### config.mk
export PLATFORM = ihp-sg13g2
export DESIGN_NAME = fetch_pipe_stage
export DESIGN_NICKNAME = d
export VERILOG_FILES = /design/src/rtl/fetch_pipe_stage.sv
export SDC_FILE = /design/constraint.sdc
export NUM_CORES = 1
export LEC_CHECK = 0
export BUFFER_PORTS_ARGS = -buffer_cell sg13g2_buf_2
export CORE_MARGIN = 24
export CORE_UTILIZATION = 40
export CTS_BUF_LIST = sg13g2_buf_16
export DETAILED_ROUTE_END_ITERATION = 6
export PLACE_DENSITY_LB_ADDON = 0.2
export SLEW_MARGIN = 20
export SYNTH_ARGS = -nofsm -noshare
export SYNTH_HDL_FRONTEND = slang
export SYNTH_SLANG_ARGS = --single-unit
### constraint.sdc
create_clock -name Clk -period 2.7 [get_ports Clk]
set_input_delay 0.27 -clock Clk [delete_from_list [all_inputs] [get_ports Clk]]
set_output_delay 0.27 -clock Clk [all_outputs]
set_load 0.05 [all_outputs]
### src/rtl/fetch_pipe_stage.sv
// Instruction fetch stage: PC register, IF/ID pipeline register and an
// advance-tick generator. The tick comes either from a free-running divider
// or from a synchronised single-step request.
module fetch_pipe_stage #(
    parameter int                ADDR_W   = 32,
    parameter int                DATA_W   = 32,
    parameter logic [ADDR_W-1:0] RESET_PC = '0,
    parameter int                DIV_MAX  = 0,
    parameter int                CNT_W    = 16
) (
    input  logic              Clk,
    input  logic              Reset,
    input  logic              Stall,
    input  logic              Flush,
    input  logic              BranchTaken,
    input  logic [ADDR_W-1:0] BranchTarget,
    input  logic              StepMode,
    input  logic              StepReq,
    output logic [ADDR_W-1:0] IMemAddr,
    input  logic [DATA_W-1:0] IMemData,
    output logic [ADDR_W-1:0] PCResult,
    output logic [DATA_W-1:0] IF_ID_Instr,
    output logic [ADDR_W-1:0] IF_ID_PCPlus4,
    output logic              IF_ID_Valid,
    output logic              Tick,
    output logic [CNT_W-1:0]  InstrCount
);

    // A zero terminal count still needs a one-bit counter to keep widths legal.
    localparam int                DIV_W  = (DIV_MAX > 0) ? $clog2(DIV_MAX + 1) : 1;
    localparam logic [DIV_W-1:0]  DIV_TC = DIV_W'(DIV_MAX);
    localparam logic [ADDR_W-1:0] PC_RST = {RESET_PC[ADDR_W-1:2], 2'b00};

    // ------------------------------------------------------------------
    // Tick generation state
    // ------------------------------------------------------------------
    logic [DIV_W-1:0] div_cnt_reg,   div_cnt_next;
    logic             tick_reg,      tick_next;
    logic             mode_prev_reg;
    logic             step_sync1_reg;
    logic             step_sync2_reg;
    logic             step_edge_reg;

    logic             mode_change;
    logic             step_rise;
    logic             div_terminal;

    // ------------------------------------------------------------------
    // Pipeline state
    // ------------------------------------------------------------------
    logic [ADDR_W-1:0] pc_reg,     pc_next;
    logic [DATA_W-1:0] instr_reg,  instr_next;
    logic [ADDR_W-1:0] pcp4_reg,   pcp4_next;
    logic              valid_reg,  valid_next;
    logic [CNT_W-1:0]  cnt_reg,    cnt_next;

    logic [ADDR_W-1:0] pc_plus4;
    logic [ADDR_W-1:0] branch_pc;
    logic              advance;
    logic              issue;

    // The low two target bits are discarded by design; keep them visibly consumed.
    logic unused_target_bits;
    assign unused_target_bits = ^BranchTarget[1:0];

    assign mode_change  = (StepMode != mode_prev_reg);
    assign step_rise    = step_sync2_reg & ~step_edge_reg;
    assign div_terminal = (div_cnt_reg == DIV_TC);

    // Divider restarts on any mode switch and parks at zero in step mode.
    always_comb begin
        div_cnt_next = div_cnt_reg + 1'b1;
        if (StepMode || mode_change || div_terminal) begin
            div_cnt_next = '0;
        end
    end

    // Registered tick: a mode switch suppresses the pulse for that cycle.
    always_comb begin
        tick_next = 1'b0;
        if (!mode_change) begin
            tick_next = StepMode ? step_rise : div_terminal;
        end
    end

    // Divider, tick and mode-history registers.
    always_ff @(posedge Clk or negedge Reset) begin
        if (!Reset) begin
            div_cnt_reg   <= '0;
            tick_reg      <= 1'b0;
            mode_prev_reg <= 1'b0;
        end else begin
            div_cnt_reg   <= div_cnt_next;
            tick_reg      <= tick_next;
            mode_prev_reg <= StepMode;
        end
    end

    // Two-flop synchroniser for the asynchronous step request, then edge history.
    always_ff @(posedge Clk or negedge Reset) begin
        if (!Reset) begin
            step_sync1_reg <= 1'b0;
            step_sync2_reg <= 1'b0;
            step_edge_reg  <= 1'b0;
        end else begin
            step_sync1_reg <= StepReq;
            step_sync2_reg <= step_sync1_reg;
            step_edge_reg  <= step_sync2_reg;
        end
    end

    // ------------------------------------------------------------------
    // PC / IF/ID next-state
    // ------------------------------------------------------------------
    assign pc_plus4  = pc_reg + ADDR_W'(4);
    assign branch_pc = {BranchTarget[ADDR_W-1:2], 2'b00};
    assign advance   = tick_reg;
    assign issue     = advance & ~BranchTaken & ~Flush & ~Stall;

    // Priority: branch redirect, then flush, then stall, then normal fetch.
    always_comb begin
        pc_next    = pc_reg;
        instr_next = instr_reg;
        pcp4_next  = pcp4_reg;
        valid_next = valid_reg;
        if (advance) begin
            if (BranchTaken) begin
                pc_next    = branch_pc;
                instr_next = '0;
                pcp4_next  = '0;
                valid_next = 1'b0;
            end else if (Flush) begin
                instr_next = '0;
                pcp4_next  = '0;
                valid_next = 1'b0;
                if (!Stall) begin
                    pc_next = pc_plus4;
                end
            end else if (!Stall) begin
                pc_next    = pc_plus4;
                instr_next = IMemData;
                pcp4_next  = pc_plus4;
                valid_next = 1'b1;
            end
        end
    end

    // Issued-instruction counter saturates instead of wrapping.
    always_comb begin
        cnt_next = cnt_reg;
        if (issue && (cnt_reg != {CNT_W{1'b1}})) begin
            cnt_next = cnt_reg + 1'b1;
        end
    end

    // PC, IF/ID and counter registers.
    always_ff @(posedge Clk or negedge Reset) begin
        if (!Reset) begin
            pc_reg    <= PC_RST;
            instr_reg <= '0;
            pcp4_reg  <= '0;
            valid_reg <= 1'b0;
            cnt_reg   <= '0;
        end else begin
            pc_reg    <= pc_next;
            instr_reg <= instr_next;
            pcp4_reg  <= pcp4_next;
            valid_reg <= valid_next;
            cnt_reg   <= cnt_next;
        end
    end

    assign IMemAddr      = pc_reg;
    assign PCResult      = pc_reg;
    assign IF_ID_Instr   = instr_reg;
    assign IF_ID_PCPlus4 = pcp4_reg;
    assign IF_ID_Valid   = valid_reg;
    assign Tick          = tick_reg;
    assign InstrCount    = cnt_reg;

endmodule
* Yosys cells after proc, flatten, opt, wreduce, memory -nomap -nowiden
Index checks and enable logic that the tools add are counted.
Operators by class: equal/unequal tests 4, bitwise gates (word level) 9, reductions and logical operators 5, $add $sub $neg 3, multiplexer cells 13
Operators by type and width (count):
- 32-bit two-way mux | 7
- 32-bit by 3-bit adder with 32-bit output, second input constant | 1
- 16-bit by 1-bit adder with 16-bit output, second input constant | 1
- 16-bit != test, second input constant | 1
- 1-bit two-way mux | 6
- 1-bit NOT | 5
- 1-bit bitwise AND | 4
- 2-bit AND reduction | 2
- 3-bit by 1-bit != test with 1-bit output, second input constant | 1
- 1-bit logical OR | 2
- 2-bit by 1-bit != test with 1-bit output, second input constant | 1
- 1-bit adder, second input constant | 1
- 1-bit logical AND | 1
- 1-bit != test | 1
Storage, ports and cells: word-level logic and storage cells 45, output and inout port bits 146, bits in registers 119

* Logic depth before layout (Yosys ltp)
Gate-level depths: netlist (run 1).
word-level depth 5, gate-level depth with buffers 8, depth with buffers taken out 5

* Least setup slack after synthesis (run 1)
OpenSTA, ideal clock, no wires.
path type register to register, from register pc_reg[2] (netlist: IMemAddr[2]), to register pc_reg[21] (netlist: IMemAddr[21]), arrival time 1.341 ns, buffers on the path 3, stages on the path, launching flop included 9, required time 2.568 ns, setup slack 1.227 ns, path through dfrbpq_1 > buf_4 > and4_1 > buf_4 > nand4_1 > buf_2 > nor3_1 > a21o_1 > a22oi_1
On the way: cells in the longest elaborated chain, start to end 3
RTL lines:
- start, declared | line 51 | logic [ADDR_W-1:0] pc_reg, pc_next;
- start signal, assigned | line 165 | pc_reg <= pc_next;
- 32-bit by 3-bit adder with 32-bit output | line 115 | assign pc_plus4 = pc_reg + ADDR_W'(4);
- 32-bit two-way mux | line 136, 139
- 32-bit two-way mux | line 127 | if (BranchTaken) begin
No other way between the ends. The select of a mux whose other input is x is not followed. A chain may end at the register's enable or synchronous reset.

* Worst setup path after layout (run 1)
from register pc_reg[16] (netlist: IMemAddr[16]), to register pcp4_reg[22] (netlist: IF_ID_PCPlus4[22])
On the way: cells in the longest elaborated chain, start to end 4
RTL lines:
- 32-bit by 3-bit adder with 32-bit output | line 115
- 32-bit two-way mux | line 139 | end else if (!Stall) begin
- 32-bit two-way mux | line 132 | end else if (Flush) begin
- 32-bit two-way mux | line 127
- end signal, assigned | line 167 | pcp4_reg <= pcp4_next;
- end, declared | line 53 | logic [ADDR_W-1:0] pcp4_reg, pcp4_next;
No other way between the ends. The select of a mux whose other input is x is not followed.

==> results.toml, run 1 <==
[worst_setup_path]
r2r_slack_ns = 0.95
end_kind = "flop"
cp-start-kind = "flop"
critPathKind = "reg2reg"
cp_slowest_cell = "nand4_1"
critical_path.max_fanout = 8
path_cells = "and4_2 > nand4_1 > nor3_1 > xnor2_1 > o21ai_1"
slowest_delay_ns = 0.46
rr_startpoint = "IMemAddr[16]$_DFFE_PN0P_"
startpoint = "IMemAddr[16]$_DFFE_PN0P_"
rr_worst_depth = 5
arrival_ns = 1.90
crit_required_ns = 2.85
critical_path.endpoint = "IF_ID_PCPlus4[22]$_DFFE_PN0P_"
r2r_end = "IF_ID_PCPlus4[22]$_DFFE_PN0P_"

[cts]
clk_pin_slew_ns = 0.02
clk_latency_ns = 0.28
cts_buffers = 49
cts_tree = "done"
cts-hold-fix-buffers = 0
htreeDepth = 5
clk_path_buf_depth = 3
root_buffer = "buf_16"
cts_resized = 0
clock-sinks = 114
cts_setup_buffers = 0

[place]
pre_cts_slack_ns = 0.944
portBuffers = 208
place_congestion = 0.605
dp_hpwl_mm = 22.1

[synth]
synth_seq_cells = 114
synth_area_per_cell_um2 = 16.6
synth_cells = 637
ys_types = 33
netlist.area_leader.share = 0.528
netlist_top_cells_count = "114 x dfrbpq_1, 70 x buf_1, 59 x inv_1"
ys_top_cells_by_area = "dfrbpq_1 53%, a22oi_1 5.7%, o21ai_1 4.9%, buf_1 4.8%, xnor2_1 4.1%"
yosysMostFrequentCell = "dfrbpq_1"
yosys.area.top_type = "dfrbpq_1"
yosysWarnings = 1
synthesis.area_mm2 = 0.0106
yosysSeqAreaShare = 0.528
synth_flop_cell = "dfrbpq_1"

[timing]
fin_crit_sh = 0.647
tns_ns = 0
final.setup.worst_slack_ns = 0.954
fin_crit_ns = 1.75
worstMarginPinSlew_ns = 0.527
worst_hold_slack_ns = 0.0750
finalSetupViolCount = 0
clock.fmax_mhz = 573
finalMaxSlewViolations = 0
skew_ns = 0.00381
rsz0062_at_grt = "no"
hold_viol_final = 0
slew_headroom = 0.790
drv_fanout = 1

[global_route]
grt_max_degree = 17
antenna_found_initial = 0
grt_pass1_wl_mm = 41.9
track_usage = 0.0833
grt_pass1_vias = 5691
grt.overflow.total = 0

[route]
vias = 5372
routed-wl-metal4_um = 623
avgRoutedWirePerCell_um = 31.6
drt-initial-drc-count = 254
routed_wl_mm = 28.1
firstDrtPassIters = 4
vias_per_cell = 6.05
wl_metal2_mm = 14.4
drc = 0
ant_nets = 0
wl_metal3_mm = 13.0

[final_layout]
diodes = 0
area_growth_pct = 36.9
finalNetCount = 947
largest_reg_flops = 32
final_core_util = 0.562
drive_above_1_share = 0.302
nFillCells = 1365

[floorplanning]
tap_cells = 0
start_util = 0.411
die_h_um = 211
core_area_mm2 = 0.0258
ios = 217
die_x_um = 211
rows = 42
die_area_mm2 = 0.0444

[power]
leakage_nw = 826
power_density_mw_per_mm2 = 494
finalPower_w = 0.00716
vdd_drop_max_uv = 5580

[job]
cap_violations = 0

[worst_hold_path]
hold_path.class = "in2reg"

[outcome]
violations = "max-fanout violations"
outcome = "finished with violations"
metrics by stage:
stage | area, um2 | cells
floorplan | 10600 | 642
global placement | 12200 | 825
detailed placement | 12200 | 825
CTS | 14500 | 888
global route | 14500 | 888
finish | 14500 | 888
logic make-up after synthesis:
group | share of synthesized area
AOI/OAI and AO/OA | 0.136
DFF | 0.528
and+or+nand+nor | 0.172
buffers and inverters | 0.107
muxes | 0.00686
xor gates and xnor gates | 0.0494
other | 0.000686
worst min-delay path by stage:
stage	end	slack (ns)	depth (start not counted)	start
floorplan	step_sync2_reg$_DFF_PN0_	0.18	0	step_sync1_reg$_DFF_PN0_
global placement	step_sync2_reg$_DFF_PN0_	0.19	0	step_sync1_reg$_DFF_PN0_
detailed placement	step_sync2_reg$_DFF_PN0_	0.19	0	step_sync1_reg$_DFF_PN0_
CTS	step_sync1_reg$_DFF_PN0_	0.06	1	StepReq
global route	step_sync1_reg$_DFF_PN0_	0.05	1	StepReq
finish	step_sync1_reg$_DFF_PN0_	0.07	1	StepReq
power breakdown:
group / switching [W] / total [W] / internal (W)
registers: 0.000136 / 0.00264 / 0.00251
clock network: 0.000849 / 0.00349 / 0.00264
logic: 0.000737 / 0.00103 / 0.000289
total: 0.00172 / 0.00716 / 0.00543
cell type report:
cell class	instances	area, um2	area share
multi-input combinational	371	3860	0.267
clock buffer	49	2220	0.153
tie	6	43.5	0.00301
inverter	59	321	0.0222
sequential	114	5580	0.385
timing repair buffer	275	2380	0.164
clock inverter	14	76.2	0.00526
cells in the final DEF, fill, tap and decap left out, drive strengths merged:
cell type	n
a21o	14
a21oi	9
a221oi	4
a22oi	56
and2	11
and3	3
and4	12
buf	324
dfrbpq	114
inv	73
mux2	4
nand2	54
nand2b	6
nand3	22
nand3b	9
nand4	21
nor2	28
nor2b	2
nor3	15
nor4	4
o21ai	57
or2	1
or4	3
tielo	6
xnor2	30
xor2	6
per-layer routing:
layer,track usage,vias to the layer above,part of all wire
Metal1,-,2721,-
Metal2,0.202,2544,0.51
Metal3,0.137,107,0.46
Metal4,0.000982,0,0.022
Metal5,0,-,0
critical path, delay by kind of cell, from the launching register on:
kind	cells	cell delay (ns)
AO/OA/AOI/OAI	1	0.08
flip-flops	1	0.29
AND/OR/NAND/NOR	3	1.08
XOR/XNOR	1	0.16
(Power assumes the default switching activity.)
==> run 2: changes to the inputs <==
clock period = 1.8 ns   (was 2.7 ns; I/O delays follow)
==> run 2 against run 1 <==
The flow still finishes with violations (max-fanout violations). Sequential cell count stayed put. Count of clock-buffer cells in the layout unchanged. Utilization grew 0.33 points. Sequential share of layout area fell by 0.23 points.
==> results.toml, run 2 (same netlist as run 1, synthesis figures left out) <==
[global_route]
grt_pass1_wl_mm = 42.1
grt.overflow.total = 0
antenna_found_initial = 0
grt_pass1_vias = 5604
track_usage = 0.0842
grt_max_degree = 17

[final_layout]
final_core_util = 0.566
largest_reg_flops = 32
finalNetCount = 956
nFillCells = 1366
diodes = 0
final_common_cell = "buf_2"
area_growth_pct = 37.7
layout_common_cells = "210 x buf_2, 114 x dfrbpq_1, 73 x inv_1, 72 x buf_1, 57 x o21ai_1"
drive_above_1_share = 0.300

[power]
leakage_nw = 824
power_density_mw_per_mm2 = 736
finalPower_w = 0.0107
vdd_drop_max_uv = 7180

[worst_setup_path]
r2r_slack_ns = 0.32
path_cells = "and4_1 > nand4_1 > buf_1 > buf_1 > nor3_1 > xnor2_1 > o21ai_1"
critical_path.max_fanout = 8
cp-start-kind = "flop"
rr_worst_depth = 7
cp_slowest_cell = "and4_1"
critPathTopFamily = "simple AND/OR/NAND/NOR gates"
critPathKind = "reg2reg"
crit_required_ns = 1.95
arrival_ns = 1.64
cp_common_cell = "buf_1"
end_kind = "flop"
slowest_delay_ns = 0.29
cp_num_cells = 7
path_buf_inv = 2

[outcome]
violations = "max-fanout violations"
outcome = "finished with violations"

[cts]
clk_pin_slew_ns = 0.02
cts_setup_buffers = 0
root_buffer = "buf_16"
clk_path_buf_depth = 3
clock-sinks = 114
cts_tree = "done"
htreeDepth = 5
clk_latency_ns = 0.29
cts_resized = 0
cts_buffers = 49

[place]
place_congestion = 0.605
portBuffers = 208
dp_hpwl_mm = 22.4

[floorplanning]
ios = 217
core_area_mm2 = 0.0258
die_h_um = 211
tap_cells = 0
rows = 42
start_util = 0.411
die_x_um = 211
die_area_mm2 = 0.0444

[worst_hold_path]
hold_path.class = "in2reg"
whs_path_depth = 3

[timing]
fin_crit_sh = 0.824
tns_ns = 0
drv_fanout = 1
skew_ns = 0.00478
slew_headroom = 0.827
finalMaxSlewViolations = 0
rsz0062_at_grt = "no"
finalSetupViolCount = 0
hold_viol_final = 0
worstMarginPinSlew_ns = 0.435
worst_hold_slack_ns = 0.0778
clock.fmax_mhz = 674
fin_crit_ns = 1.48

[route]
avgRoutedWirePerCell_um = 31.7
vias = 5376
routed_wl_mm = 28.4
drt-initial-drc-count = 338
firstDrtPassIters = 4
vias_per_cell = 5.99
ant_nets = 0
drc = 0

[job]
cap_violations = 0
==> run 2: changes by cell type in the layout (fill, tap and decap cells not counted) <==
cell	change
buf_2	+1
buf_1	+6
dlygate4sd3_1	+2
==> run 2: layout make-up <==
class,instances,area [um2],share of cell area
tie cells,6,43.5,0.00299
repair buffers,284,2460,0.169
clock buffers,49,2220,0.153
multi-input cells,371,3860,0.265
flip-flops and latches,114,5580,0.383
clock inverters,14,76.2,0.00523
inverters,59,321,0.0220
==> run 2: final timing paths <==
path                                          start                            end
max                        IMemAddr[11]$_DFFE_PN0P_  IF_ID_PCPlus4[20]$_DFFE_PN0P_
min                                     IMemData[6]     IF_ID_Instr[6]$_DFFE_PN0P_
max reg2reg                IMemAddr[11]$_DFFE_PN0P_  IF_ID_PCPlus4[20]$_DFFE_PN0P_
min reg2reg                step_sync1_reg$_DFF_PN0_       step_sync2_reg$_DFF_PN0_
max in group asynchronous                     Reset    IF_ID_Instr[15]$_DFFE_PN0P_
min in group asynchronous                     Reset  IF_ID_PCPlus4[18]$_DFFE_PN0P_
==> run 2: where the power goes <==
group	internal (W)	switching, W
sequential	0.00376	0.000205
combinational	0.000439	0.00110
clock	0.00396	0.00126
==> run 2: metrics by stage <==
stage          worst slack, ns  instance area (um2)  instances
2_1_floorplan            0.327                10600        642
3_3_place_gp             0.341                12200        832
3_5_place_dp             0.280                12200        832
4_1_cts                  0.305                14600        897
5_1_grt                  0.157                14600        897
6_report                 0.317                14600        897
==> run 2: routing by layer <==
layer / vias up / part of all wire / GRT usage / wire length [um]
Metal3: 120 / 0.46 / 0.137 / 13000
Metal5: - / 0 / 0 / 0
Metal1: 2742 / - / - / -
Metal2: 2514 / 0.52 / 0.207 / 14800
Metal4: 0 / 0.022 / 0 / 638
==> run 2: worst register-to-register path: cells and delay by family, from the launching register on <==
| family | cells | stage delay [ns] |
|---|---|---|
| simple gates | 3 | 0.62 |
| buf+inv | 2 | 0.28 |
| flops | 1 | 0.25 |
| xor+xnor | 1 | 0.13 |
| compound gates | 1 | 0.07 |
==> run 2: what timing repair did <==
| item | CTS | global route |
|---|---|---|
| hold buffers | 2 | 0 |
| endpoints found under the hold margin | 2 | 0 |
| endpoints found under the setup margin | 0 | 0 |
